<file path="config.mk">
export PLATFORM = ihp-sg13g2
export DESIGN_NAME = muldiv_iter
export DESIGN_NICKNAME = d
export VERILOG_FILES = /design/src/rtl/muldiv_iter.sv
export SDC_FILE = /design/constraint.sdc
export NUM_CORES = 1
export LEC_CHECK = 0
export BUFFER_PORTS_ARGS = -buffer_cell sg13g2_buf_2
export CAP_MARGIN = 10
export CORE_UTILIZATION = 40
export CTS_CLUSTER_DIAMETER = 40
export DETAILED_ROUTE_END_ITERATION = 6
export PLACE_DENSITY = 0.61
export SLEW_MARGIN = 5
export SYNTH_ARGS = -nofsm -noshare
export SYNTH_HDL_FRONTEND = slang
export SYNTH_SLANG_ARGS = --single-unit
</file>
<file path="constraint.sdc">
create_clock -name clk -period 2.7 [get_ports clk]
set_input_delay 0.54 -clock clk [delete_from_list [all_inputs] [get_ports clk]]
set_output_delay 0.54 -clock clk [all_outputs]
set_load 0.005 [all_outputs]
</file>
<file path="src/rtl/muldiv_iter.sv">
// Iterative RV32M multiply/divide unit for the execute stage.
// Shift-add multiply and restoring divide, STEP bits retired per cycle.
//
// state | meaning
// ------+------------------------------------------------------------
// IDLE  | waiting for start; ready
// PREP  | operand magnitudes, result signs, special-case detection
// CALC  | N iterations of shift-add / restoring-divide
// FIX   | sign correction and result selection; result registered
// DONE  | done pulse; a new start is accepted here
module muldiv_iter #(
    parameter int XLEN = 32,
    parameter int STEP = 1
) (
    input  logic            clk,
    input  logic            resetn,
    input  logic            start,
    input  logic [2:0]      funct3,
    input  logic [XLEN-1:0] rs1,
    input  logic [XLEN-1:0] rs2,
    input  logic            kill,
    output logic            ready,
    output logic            busy,
    output logic            done,
    output logic [XLEN-1:0] result
);

    localparam int N  = XLEN / STEP;
    localparam int CW = $clog2(N + 1);
    localparam logic [CW-1:0]   N_CNT   = CW'(N);
    localparam logic [CW-1:0]   CNT_ONE = CW'(1);
    localparam logic [XLEN-1:0] MOST_NEG = {1'b1, {(XLEN-1){1'b0}}};

    typedef enum logic [2:0] {
        S_IDLE,
        S_PREP,
        S_CALC,
        S_FIX,
        S_DONE
    } state_t;

    state_t            state;
    logic [2:0]        op;
    logic [XLEN-1:0]   opa;
    logic [XLEN-1:0]   opb;
    logic [2*XLEN-1:0] acc;
    logic [CW-1:0]     cnt;
    logic              neg_q;
    logic              neg_r;
    logic              special;

    logic              is_div;
    logic              a_signed;
    logic              b_signed;
    logic              neg_a;
    logic              neg_b;
    logic [XLEN-1:0]   mag_a;
    logic [XLEN-1:0]   mag_b;
    logic              div_zero;
    logic              div_ovf;
    logic [XLEN-1:0]   spec_val;

    logic [XLEN+STEP-1:0] mul_sum;
    logic [2*XLEN-1:0]    mul_next;
    logic [XLEN-1:0]      div_rem;
    logic [XLEN-1:0]      div_quo;
    logic [XLEN:0]        div_sh;
    logic [XLEN:0]        div_diff;
    logic [2*XLEN-1:0]    div_next;

    logic [2*XLEN-1:0] prod_fix;
    logic [XLEN-1:0]   quo_fix;
    logic [XLEN-1:0]   rem_fix;
    logic [XLEN-1:0]   res_sel;

    // opa/opb hold the raw operands until PREP, magnitudes afterwards
    assign is_div   = op[2];
    assign a_signed = (op == 3'b001) || (op == 3'b010) || (op == 3'b100) || (op == 3'b110);
    assign b_signed = (op == 3'b001) || (op == 3'b100) || (op == 3'b110);
    assign neg_a    = a_signed && opa[XLEN-1];
    assign neg_b    = b_signed && opb[XLEN-1];
    assign mag_a    = neg_a ? (-opa) : opa;
    assign mag_b    = neg_b ? (-opb) : opb;
    assign div_zero = is_div && (opb == '0);
    assign div_ovf  = is_div && !op[0] && (opa == MOST_NEG) && (opb == '1);

    always_comb begin
        spec_val = '0;
        if (div_zero) begin
            spec_val = op[1] ? opa : '1;
        end else if (!op[1]) begin
            spec_val = MOST_NEG;
        end
    end

    // acc = {partial product, remaining multiplier bits}
    assign mul_sum  = {{STEP{1'b0}}, acc[2*XLEN-1:XLEN]}
                    + ({{STEP{1'b0}}, opa} * {{XLEN{1'b0}}, acc[STEP-1:0]});
    assign mul_next = {mul_sum, acc[XLEN-1:STEP]};

    // acc = {partial remainder, dividend/quotient shift register}
    always_comb begin
        div_rem  = acc[2*XLEN-1:XLEN];
        div_quo  = acc[XLEN-1:0];
        div_sh   = '0;
        div_diff = '0;
        for (int i = 0; i < STEP; i++) begin
            div_sh   = {div_rem, div_quo[XLEN-1]};
            div_diff = div_sh - {1'b0, opb};
            if (!div_diff[XLEN]) begin
                div_rem = div_diff[XLEN-1:0];
                div_quo = {div_quo[XLEN-2:0], 1'b1};
            end else begin
                div_rem = div_sh[XLEN-1:0];
                div_quo = {div_quo[XLEN-2:0], 1'b0};
            end
        end
    end

    assign div_next = {div_rem, div_quo};

    assign prod_fix = neg_q ? (-acc) : acc;
    assign quo_fix  = neg_q ? (-acc[XLEN-1:0]) : acc[XLEN-1:0];
    assign rem_fix  = neg_r ? (-acc[2*XLEN-1:XLEN]) : acc[2*XLEN-1:XLEN];

    always_comb begin
        res_sel = prod_fix[2*XLEN-1:XLEN];
        if (special) begin
            res_sel = acc[XLEN-1:0];
        end else if (is_div) begin
            res_sel = op[1] ? rem_fix : quo_fix;
        end else if (op[1:0] == 2'b00) begin
            res_sel = prod_fix[XLEN-1:0];
        end
    end

    always_ff @(posedge clk or negedge resetn) begin
        if (!resetn) begin
            state   <= S_IDLE;
            op      <= '0;
            opa     <= '0;
            opb     <= '0;
            acc     <= '0;
            cnt     <= '0;
            neg_q   <= 1'b0;
            neg_r   <= 1'b0;
            special <= 1'b0;
            result  <= '0;
            ready   <= 1'b1;
            busy    <= 1'b0;
            done    <= 1'b0;
        end else if (kill) begin
            state <= S_IDLE;
            ready <= 1'b1;
            busy  <= 1'b0;
            done  <= 1'b0;
        end else begin
            case (state)
                S_IDLE, S_DONE: begin
                    done <= 1'b0;
                    if (start) begin
                        op    <= funct3;
                        opa   <= rs1;
                        opb   <= rs2;
                        state <= S_PREP;
                        ready <= 1'b0;
                        busy  <= 1'b1;
                    end else begin
                        state <= S_IDLE;
                        ready <= 1'b1;
                        busy  <= 1'b0;
                    end
                end
                S_PREP: begin
                    opa     <= mag_a;
                    opb     <= mag_b;
                    neg_q   <= neg_a ^ neg_b;
                    neg_r   <= neg_a;
                    cnt     <= N_CNT;
                    special <= div_zero || div_ovf;
                    if (div_zero || div_ovf) begin
                        acc   <= {{XLEN{1'b0}}, spec_val};
                        state <= S_FIX;
                    end else begin
                        acc   <= {{XLEN{1'b0}}, (is_div ? mag_a : mag_b)};
                        state <= S_CALC;
                    end
                end
                S_CALC: begin
                    acc <= is_div ? div_next : mul_next;
                    cnt <= cnt - CNT_ONE;
                    if (cnt == CNT_ONE) begin
                        state <= S_FIX;
                    end
                end
                S_FIX: begin
                    result <= res_sel;
                    state  <= S_DONE;
                    done   <= 1'b1;
                    busy   <= 1'b0;
                    ready  <= 1'b1;
                end
                default: begin
                    state <= S_IDLE;
                    ready <= 1'b1;
                    busy  <= 1'b0;
                    done  <= 1'b0;
                end
            endcase
        end
    end

endmodule

</file>
==> Yosys cells after proc, flatten, opt, wreduce, memory -nomap -nowiden <==
Index checks and enable logic that the tools add are counted.
{ "totals": {"register_bits": 178, "out_inout_bits": 35} }
{ "op_classes": {"n_addsub": 8, "multipliers": 1, "n_eq_ne": 14, "mux": 36, "bitwise_logic": 2, "n_reduce_logical": 25} }
{ "op_table": {"columns": ["cell", "n"], "rows": [
  ["$mux W32", 16],
  ["$mux W64", 2],
  ["$neg A32 Y32", 4],
  ["$pmux W32 S2", 2],
  ["$pmux W64 S2", 1],
  ["$eq A32 B32 Y1 const B", 2],
  ["$neg A64 Y64", 1],
  ["$add A32 B33 Y33", 1],
  ["$mul A32 B1 Y33", 1],
  ["$sub A33 B32 Y33", 1],
  ["$logic_not A32 Y1", 1],
  ["$pmux W3 S4", 1],
  ["$pmux W6 S2", 1],
  ["$eq A3 B2 Y1 const B", 3],
  ["$eq A3 B3 Y1 const B", 3],
  ["$mux W1", 8],
  ["$eq A3 B1 Y1 const B", 2],
  ["$eq A6 B1 Y1 const B", 1],
  ["$logic_and A1 B1 Y1", 6],
  ["$logic_or A1 B1 Y1", 6],
  ["$mux W3", 2],
  ["$pmux W1 S2", 3],
  ["$reduce_and A2 Y1", 3],
  ["$reduce_and A3 Y1", 2],
  ["other kinds (11)", 13]
]} }

==> Longest topological paths before layout <==
Gate-level depths: netlist of run 1.
{ "logic_depth": {"depth_word": 9, "depth_mapped": 20} }

==> Least setup slack after synthesis of run 1 <==
No wires, ideal clock.
{ "synth_path": {"path_kind": "register -> register", "start": "reg opb[0]", "end": "reg acc[12]", "arrival_time_ns": 2.351, "t_required_ns": 2.572, "setup_slack_ns": 0.221, "stages_incl_launch_ff": 21, "n_path_buf": 7, "synth_period_minus_slack_ns": 2.479, "cell_sequence": "dfrbpq_1 buf_16 or4_1 buf_4 nor4_2 and4_1 buf_8 nand4_1 or4_1 buf_4 nor4_2 buf_8 nand3_1 nor4_2 buf_2 nand2_1 buf_4 nor2_1 a21oi_2 nand2_1 a22oi_1"} }
{ "synth_via": {"elab_chain_len": 5, "elab_cells_between_ends": 11} }
{ "synth_lines": {"columns": ["item", "line_no", "text"], "rows": [
  ["start, declared", "45", "logic [XLEN-1:0] opb;"],
  ["start signal, assigned", "164", "opb <= rs2;"],
  ["start signal, assigned", "176", "opb <= mag_b;"],
  ["$neg A32 Y32 (tied with other cells)", "83", "assign mag_b = neg_b ? (-opb) : opb;"],
  ["$mux W32 (tied with other cells)", "83", null],
  ["$mux W32 (tied with other cells)", "185", "acc <= {{XLEN{1'b0}}, (is_div ? mag_a : mag_b)};"],
  ["$mux W32 (*)", "181", "if (div_zero || div_ovf) begin"],
  ["$pmux W64 S2 (*)", "158", "case (state)"],
  ["end signal, assigned", "182", "acc <= {{XLEN{1'b0}}, spec_val};"],
  ["end signal, assigned", "185", null],
  ["end signal, assigned", "190", "acc <= is_div ? div_next : mul_next;"],
  ["end, declared", "46", "logic [2*XLEN-1:0] acc;"]
]} }
Every way passes the cells marked *; elsewhere a longest branch is shown, timed or not.
A chain may end at the register's enable or synchronous reset.

==> Worst setup path in the final report of run 1 <==
{ "layout_path": {"start": "reg acc[34]", "end": "reg acc[59]"} }
{ "layout_via": {"elab_chain_len": 4, "elab_cells_between_ends": 5} }
{ "layout_lines": {"columns": ["item", "line_no", "text"], "rows": [
  ["$sub A33 B32 Y33", "109", "div_diff = div_sh - {1'b0, opb};"],
  ["$mux W32", "110", "if (!div_diff[XLEN]) begin"],
  ["$mux W64 (*)", "190", null],
  ["$pmux W64 S2 (*)", "158", null]
]} }
Marks and branches as above.

==> results of run 1 <==
layout by cell type (no fill, tap or decap), drive strengths merged, types with 39 or more instances in the layout:
cell type and n:
nand3 138, nand2b 73, xor2 51, a21oi 206, nor2b 39, o21ai 385
nand2 260, a21o 44, a22oi 99, nor3 76, buf 619, inv 108
xnor2 220, a221oi 61, dfrbpq 178, nor2 208
sequential cells by signal, indices dropped and copies added (netlist names), 3 cells and up:
name and flops:
acc 64, result 32, cnt 6, opa 32, opb 32, state 3, op 3
kinds of logic (layout without fill, tap and decap cells):
group           after synthesis  in the layout  share of synthesized area
xor+xnor                    271            271                      0.119
flops                       178            178                      0.264
simple gates                975            975                      0.255
compound gates              795            795                      0.239
mux                          18             18                    0.00990
buf+inv                     476            727                      0.112
critical path: cells and delay by family, from the launching register on:
| family | cells | cell delay (ps) |
|---|---|---|
| simple gates | 7 | 940 |
| compound gates | 6 | 850 |
| buf+inv | 3 | 460 |
| flops | 1 | 230 |
worst max-delay path by stage:
stage                  from  slack [ps]  endpoint
global route         acc[0]         -60   acc[59]
CTS                  opa[2]           1   acc[63]
global placement     opb[1]          10    acc[5]
detailed placement   opa[2]         -40   acc[60]
floorplan            opb[0]         220   acc[12]
finish              acc[34]          90   acc[59]
per-stage QoR:
stage / utilization / cells / hold slack (ps) / area (sq um) / setup TNS [ps]
after floorplan: - / 2713 / 268 / 33000 / 0
after global placement: 0.420 / 2873 / 275 / 34200 / 0
after detailed placement: 0.420 / 2873 / 278 / 34200 / -132
after CTS: 0.449 / 2938 / 285 / 36500 / 0
after global routing: 0.453 / 2964 / 304 / 36800 / -193
final: 0.453 / 2964 / 284 / 36800 / 0
routing by layer:
layer   track usage  share of wire
Metal2        0.263           0.43
Metal3        0.217           0.50
Metal4      0.00361          0.067
Metal5      0.00107         0.0065
final cells by class:
cell class / count / area [sq um]
repair buffers: 570 / 4640
clock inverters: 14 / 76.2
flip-flops and latches: 178 / 8730
multi-input cells: 2059 / 20600
fillers: 5141 / 44400
inverters: 94 / 521
clock buffers: 49 / 2220
report_power, final:
part	internal [W]	switching, W
Combinational	0.00287	0.00461
Clock	0.00265	0.00112
Sequential	0.00482	0.000817
Total	0.0103	0.00655
timing repair:
item                                    CTS  global route
setup buffers                             2            26
cloned                                    0             0
resized for setup                         1            27
endpoints found under the setup margin    4            62
pin swaps                                 1            24
==> metrics.csv, run 1 <==
metric;value;unit
taps;0;
grt_max_degree;17;
wl_metal4;6490;um
r2r_end;acc[59];
drtIter0Drc;1655;
layout-drive-gt1-share;0.0830;
hold_path.class;register to register;
clk_latency;310;ps
die_x;322;um
cp_common_cell;a221oi_1;
arrival;2780;ps
path_cells;buf_1, nor2_1, or3_2, a221oi_1, or4_1, a21o_1, nand3_1, buf_4, a22oi_1, buf_2, nor4_1, nor4_2, a221oi_1, nand3b_1, a221oi_1, o21ai_1;
synth.most_common_cell;o21ai_1;
ios;106;
layout_min_cycle_time;2610;ps
dr.pass1.iters;5;
drv_cap;0;
status;finished, violations left;
ir_drop;10.4;mV
synth-main-ff-cell;dfrbpq_1;
grt_overflow;0;
ys_warn_count;1;
tightest_slew;984;ps
h-tree-depth;5;
synth_cell_type_count;34;
max_clock_freq;383;MHz
grt_pass1_wl;143000;um
finalWirelength;97300;um
drv_fanout;1;
crit_required;2870;ps
synthTopCellsByArea;dfrbpq_1, o21ai_1, xnor2_1;
wire_per_inst;32.8;um
finalCritPeriodShare;0.968;
p_leak;2940;nW
synth_area;0.0330;sq mm
fin_ws;85.7;ps
r2r_cells;16;
cts.sinks;178;
fin_skew;14.9;ps
dieArea;0.104;sq mm
finalSetupViolCount;0;
drc;0;
path_class;register to register;
whs_endpoint;result[17];
power;0.0169;W
ys_top_cells_by_count;o21ai_1, buf_1, nand2_1;
crit_path_start_kind;register;
worstSetupEndpointType;register;
hold_depth;2;
slew_headroom;0.607;
finalHoldViolCount;0;
violations;max-fanout violations;
max-clock-path-buffers;3;
dr_wl_metal3;48500;um
synth_seq_cells;178;
preCtsSetupSlack;-40.0;ps
core.rowCount;75;
gp_congestion;0.516;
port_buffers;105;
antenna_found_initial;0;
rsz0062_at_grt;yes;
first_global_vias;19700;
nets;3023;
yosysTopAreaCell;dfrbpq_1;
critPathSlowestCell;or3_2;
synth.top_cell.area_share;0.264;
synth_nets;2784;
cpPeakStageDelay;240;ps
vias_per_cell;6.85;
cts_made_buffers;49;
antenna-diode-count;0;
hpwl;79100;um
vias;20300;
root_buffer;buf_16;
min_from;result[17];
core;0.0812;sq mm
ant_nets;0;
routedLengthmetal2;41700;um
grtUsageTotal;0.120;
clkSlewWorstSetupHoldPaths;20;ps
die_h;322;um
syn_inst;2713;
crit_path_max_fanout;8;
start_util;0.406;
cts_tree;done;
cts-hold-fix-buffers;0;
p_per_area;459;mW/mm^2
avgSynthCellArea;12.2;sq um
maxSlewViolCount;0;
ys_seq_area_frac;0.264;
synthToLayoutAreaGrowth;11.5;%
reg2reg_slack;90;ps
r2r-start;acc[34];
(Power assumes the default switching activity.)
==> run 2, diff against run 1 <==
==> constraint.sdc (replaced) <==
create_clock -name clk -period 2.7 [get_ports clk]
set_input_delay 0.135 -clock clk [delete_from_list [all_inputs] [get_ports clk]]
set_output_delay 0.135 -clock clk [all_outputs]
set_load 0.005 [all_outputs]
==> metrics.csv, run 2 (same netlist as run 1, synthesis figures left out) <==
metric;value;unit;change
status;finished, violations left;;
violations;max-fanout violations;;
grt_pass1_wl;143000;um;+0.12%
clkSlewWorstSetupHoldPaths;20;ps;about the same
max-clock-path-buffers;3;;unchanged
clk_latency;310;ps;about the same
dpl.cell_count;2867;;-0.21%
antenna_found_initial;0;;unchanged
finalHoldViolCount;0;;unchanged
r2r_cells;15;;-1
h-tree-depth;5;;unchanged
path_cells;or4_1, nor4_2, and4_1, nand4_1, or4_1, nor4_2, nand3_1, buf_4, nor4_2, buf_4, buf_1, nand3b_1, o21ai_1, a21oi_1, a21o_1;;
finalWirelength;97000;um;-0.35%
arrival;2810;ps;+30 ps
hold_path.class;primary input to register;;
largest_reg_flops;64;;unchanged
taps;0;;unchanged
crit_path_start_kind;register;;
grtUsagemetal3;0.219;;+0.00258
grtUsageTotal;0.120;;about the same
ir_drop;12.1;mV;+16%
finalCritPeriodShare;0.971;;+0.00239
root_buffer;buf_16;;
max_clock_freq;382;MHz;-0.25%
layout-drive-gt1-share;0.0831;;about the same
cts_tree;done;;
cts_made_buffers;49;;unchanged
drv_fanout;1;;unchanged
regMostFlops;acc;;
layout_common_cells;buf_1, o21ai_1, nand2_1;;
die_h;322;um;unchanged
cpPeakStageDelay;300;ps;+60 ps
grt_max_degree;17;;unchanged
reg2reg_slack;80;ps;about the same
grt_overflow;0;;unchanged
crit_required;2890;ps;+20 ps
path_class;register to register;;
gp_congestion;0.525;;+1.8%
hpwl;78700;um;-0.52%
core.rowCount;75;;unchanged
core;0.0812;sq mm;unchanged
finalNonFillerCells;2974;;+0.34%
ios;106;;unchanged
slew_headroom;0.676;;+0.0690
min_from;rs2[31];;
start_util;0.406;;unchanged
p_per_area;457;mW/mm^2;-0.39%
r2r_end;acc[14];;
dieArea;0.104;sq mm;unchanged
grtUsagemetal2;0.257;;-0.00628
maxSlewViolCount;0;;unchanged
rsz0062_at_grt;yes;;
fin_skew;11.6;ps;-3.31 ps
r2r-start;opb[0];;
whs_endpoint;opb[31];;
fill_cells;5135;;-0.12%
drv_cap;0;;unchanged
grtUsagemetal4;0.00517;;+0.00156
layout_min_cycle_time;2620;ps;+6.45 ps
finalSetupViolCount;0;;unchanged
wire_per_inst;32.6;um;-0.68%
dr.pass1.iters;5;;unchanged
port_buffers;105;;unchanged
critPathSlowestCell;or4_1;;
placed_cell_area;0.0341;sq mm;-0.25%
power;0.0169;W;+0.20%
final_common_cell;buf_1;;
ant_nets;0;;unchanged
synthToLayoutAreaGrowth;12.2;%;
tightest_slew;811;ps;-173 ps
cts.sinks;178;;unchanged
nets;3033;;+0.33%
p_leak;2940;nW;-0.18%
fin_area;0.0370;sq mm;+0.60%
drc;0;;unchanged
antenna-diode-count;0;;unchanged
cp_common_cell;nor4_2;;
vias;20200;;-0.79%
drtIter0Drc;1452;;-12%
first_global_vias;20000;;+1.6%
vias_per_cell;6.78;;-1.1%
die_x;322;um;unchanged
crit_path_max_fanout;8;;unchanged
hold_depth;3;;+1
worstSetupEndpointType;register;;
busiest_layer;Metal2;;
-- run 2: layout make-up --
| cell class | instances | area (sq um) | area share |
|---|---|---|---|
| Timing Repair Buffer | 580 | 4860 | 0.131 |
| Multi-Input combinational cell | 2059 | 20600 | 0.557 |
| Inverter | 94 | 521 | 0.0141 |
| Clock inverter | 14 | 76.2 | 0.00206 |
| Sequential cell | 178 | 8730 | 0.236 |
| Clock buffer | 49 | 2220 | 0.0601 |
-- run 2: where the power goes --
part,total [W],switching (W),internal (W)
Clock,0.00379,0.00114,0.00265
Sequential,0.00566,0.000840,0.00482
Combinational,0.00748,0.00459,0.00289
-- run 2: worst max-delay path: cells and delay by family (launching register included) --
family / cells / cell delay, ps
flops: 1 / 180
buf+inv: 3 / 360
compound gates: 3 / 320
simple gates: 9 / 1630
-- run 2: routing by layer --
metal / share of wire / wire length (um) / vias to the layer above
Metal5: 0.0067 / 645 / -
Metal4: 0.056 / 5470 / 42
Metal3: 0.50 / 48800 / 787
Metal2: 0.43 / 42000 / 9452
Metal1: - / - / 9873
-- run 2: worst max path at each step --
stage	startpoint	end	slack, ps	cells past startpoint
finish	opb[0]	acc[14]	80	15
global route	opb[0]	acc[5]	-100	16
CTS	opb[1]	acc[6]	1	16
detailed placement	opb[1]	acc[6]	-30	15
global placement	opb[1]	acc[3]	3	15
floorplan	opb[0]	acc[12]	220	20
-- run 2: what timing repair did --
item | 4_1_cts | 5_1_grt
hold buffers | 13 | 0
setup buffers | 4 | 27
gates resized for setup | 0 | 43
setup endpoints to repair | 12 | 60
pin swaps | 2 | 27
endpoints found under the hold margin | 13 | 0
-- run 2: per-stage QoR --
step	worst slack, ps	setup TNS [ps]	hold slack (ps)	util
detailed placement	-33.1	-124	277	0.419
floorplan	221	0	231	-
CTS	1.37	0	0.268	0.451
finish	79.2	0	38.0	0.456
global route	-98.4	-1410	7.08	0.456
global placement	2.87	0	274	0.419
==> run 3, diff against run 2 <==
- ABC_AREA: unset -> 1
- REMOVE_ABC_BUFFERS: unset -> 1
==> metrics.csv, run 3 <==
metric;value;unit;change
status;finished, violations left;;
violations;max-fanout violations, negative setup slack;;
synthToLayoutAreaGrowth;33.1;%;
cts.sinks;178;;unchanged
ant_nets;0;;unchanged
muxShareOfSynthArea;0.00346;;-0.00644
synth-main-ff-cell;dfrbpq_1;;
layout_min_cycle_time;3920;ps;+1300 ps
first_global_vias;22700;;+13%
drv_cap;0;;unchanged
die_h;315;um;-2.1%
vias;23400;;+16%
port_buffers;105;;unchanged
critPathSlowestCell;dfrbpq_2;;
hpwl;75600;um;-3.9%
grt_max_degree;17;;unchanged
nets;3783;;+25%
preCtsSetupSlack;-1120;ps;-1080 ps
max_clock_freq;255;MHz;-33%
root_buffer;buf_16;;
drc;0;;unchanged
cpPeakStageDelay;190;ps;-110 ps
die_x;315;um;-2.1%
arrival;4100;ps;+1290 ps
ios;106;;unchanged
clkSlewWorstSetupHoldPaths;20;ps;about the same
regMostFlops;acc;;
yosysTopAreaCell;dfrbpq_1;;
synth_comb_area_leader;simple AND/OR/NAND/NOR gates;;
yosys.area_share.simple;0.300;;+0.0446
largest_reg_flops;64;;unchanged
syn_inst;2733;;+0.74%
crit_path_max_fanout;4;;-4
path_class;register to register;;
core;0.0772;sq mm;-4.9%
rsz0062_at_grt;yes;;
core.rowCount;73;;-2.7%
hold_ws;48.4;ps;+10.5 ps
final_common_cell;buf_1;;
drv_fanout;1;;unchanged
synth_area;0.0314;sq mm;-4.7%
ys_warn_count;1;;unchanged
antenna_found_initial;0;;unchanged
grt_pass1_wl;162000;um;+13%
p_per_area;547;mW/mm^2;+20%
ys_top_cells_by_count;nand2_1, o21ai_1, a21oi_1;;
h-tree-depth;5;;unchanged
finalHoldViolCount;0;;unchanged
fin_skew;6.59;ps;-4.96 ps
synth.most_common_cell;nand2_1;;
cp_common_cell;buf_1;;
synthXorXnorAreaFrac;0.0614;;-0.0579
max-clock-path-buffers;3;;unchanged
synth-compound-area-share;0.214;;-0.0252
ys_seq_area_frac;0.277;;+0.0130
maxSlewViolCount;0;;unchanged
crit_required;2880;ps;about the same
dieArea;0.0995;sq mm;-4.2%
hold_path.class;primary input to register;;
ir_drop;17.6;mV;+45%
finalCritPeriodShare;1.45;;+0.480
synth_seq_cells;178;;unchanged
fin_ws;-1220;ps;-1300 ps
clk_latency;310;ps;about the same
start_util;0.407;;+0.00117
gp_congestion;0.515;;-1.9%
layout-drive-gt1-share;0.159;;+0.0759
worstSetupEndpointType;register;;
synthTopCellsByArea;dfrbpq_1, nand2_1, o21ai_1;;
crit_family;buffers and inverters;;
avgSynthCellArea;11.5;sq um;-5.4%
grtUsageTotal;0.141;;+0.0206
wire_per_inst;28.8;um;-12%
cts_tree;done;;
finalSetupViolCount;119;;+119
vias_per_cell;6.27;;-7.5%
taps;0;;unchanged
antenna-diode-count;0;;unchanged
synth.top_cell.area_share;0.277;;+0.0130
finalWirelength;107000;um;+11%
crit_path_start_kind;register;;
synth_cell_type_count;40;;+18%
grt_overflow;0;;unchanged
layout_common_cells;buf_1, nand2_1, o21ai_1;;
drtIter0Drc;1894;;+30%
cts_made_buffers;49;;unchanged
slew_headroom;0.805;;+0.129
dr.pass1.iters;5;;unchanged
tightest_slew;489;ps;-323 ps
p_leak;2460;nW;-16%
worst-path-buf-inv;34;;+31
-- run 3: cell count changes after synthesis, sizes merged, moves of 63 or more --
| cell | change |
|---|---|
| a21oi | +91 |
| inv | +214 |
| nand2 | +227 |
| nand3 | +63 |
| buf | -132 |
| xnor2 | -94 |
-- run 3: worst paths after layout --
path                            startpoint    endpoint  slack [ps]  depth (start not counted)
worst max-delay path                acc[0]     acc[37]       -1220                         45
worst min-delay path                rs1[7]      opa[7]          50                          3
worst max register to register      acc[0]     acc[37]       -1220                         45
min in group asynchronous           resetn     opb[23]          80                          1
worst min register to register  result[29]  result[29]         280                          2
max in group asynchronous           resetn   result[2]        1730                          4
-- run 3: cell type report --
| type | count | area, sq um |
|---|---|---|
| Clock buffer | 49 | 2220 |
| Clock inverter | 14 | 76.2 |
| Fill cell | 4572 | 35400 |
| Inverter | 308 | 1930 |
| Multi-Input combinational cell | 1995 | 18900 |
| Sequential cell | 178 | 8730 |
| Timing Repair Buffer | 1180 | 9920 |
-- run 3: metrics by stage --
stage / area, sq um / instances / utilization / power [W] / TNS [ps]
floorplan: 28800 / 2481 / - / 0.0124 / -303700
global placement: 34400 / 3174 / 0.445 / 0.0164 / -82460
detailed placement: 34400 / 3174 / 0.445 / 0.0166 / -90700
CTS: 41600 / 3814 / 0.538 / 0.0215 / -89990
global route: 41800 / 3724 / 0.542 / 0.0242 / -139740
finish: 41800 / 3724 / 0.542 / 0.0229 / -101880
-- run 3: kinds of logic (layout without fill, tap and decap cells) --
kind of cell              after synthesis  after routing
muxes                                   6              6
buffers and inverters                 560           1551
and+or+nand+nor                      1140           1140
AOI/OAI and AO/OA                     716            716
DFF                                   178            178
xor gates and xnor gates              133            133
-- run 3: repair_timing --
item,in CTS,in global routing
pin swaps,59,116
hold endpoints to repair,8,0
setup endpoints to repair,118,125
gates resized for setup,99,226
setup buffers,595,165
hold buffers,8,0
-- run 3: report_power, final --
group / internal, W / switching (W) / total [W]
sequential: 0.00514 / 0.000791 / 0.00593
clock: 0.00265 / 0.00113 / 0.00377
combinational: 0.00528 / 0.00790 / 0.0132
total: 0.0131 / 0.00982 / 0.0229
-- run 3: metal layers --
metal   share of wire  global-route usage  up-vias  routed length, um
Metal1              -                   -    11000                  -
Metal2           0.44               0.323    10700              46900
Metal3           0.43               0.216     1578              46100
Metal4           0.13              0.0375       56              14000
Metal5         0.0033                   0        -                359
-- run 3: worst reg2reg max path, delay by kind of cell (launching register included) --
kind / cells / stage delay [ps]
AO/OA/AOI/OAI: 3 / 450
buffers and inverters: 34 / 2480
AND/OR/NAND/NOR: 8 / 670
flip-flops: 1 / 190
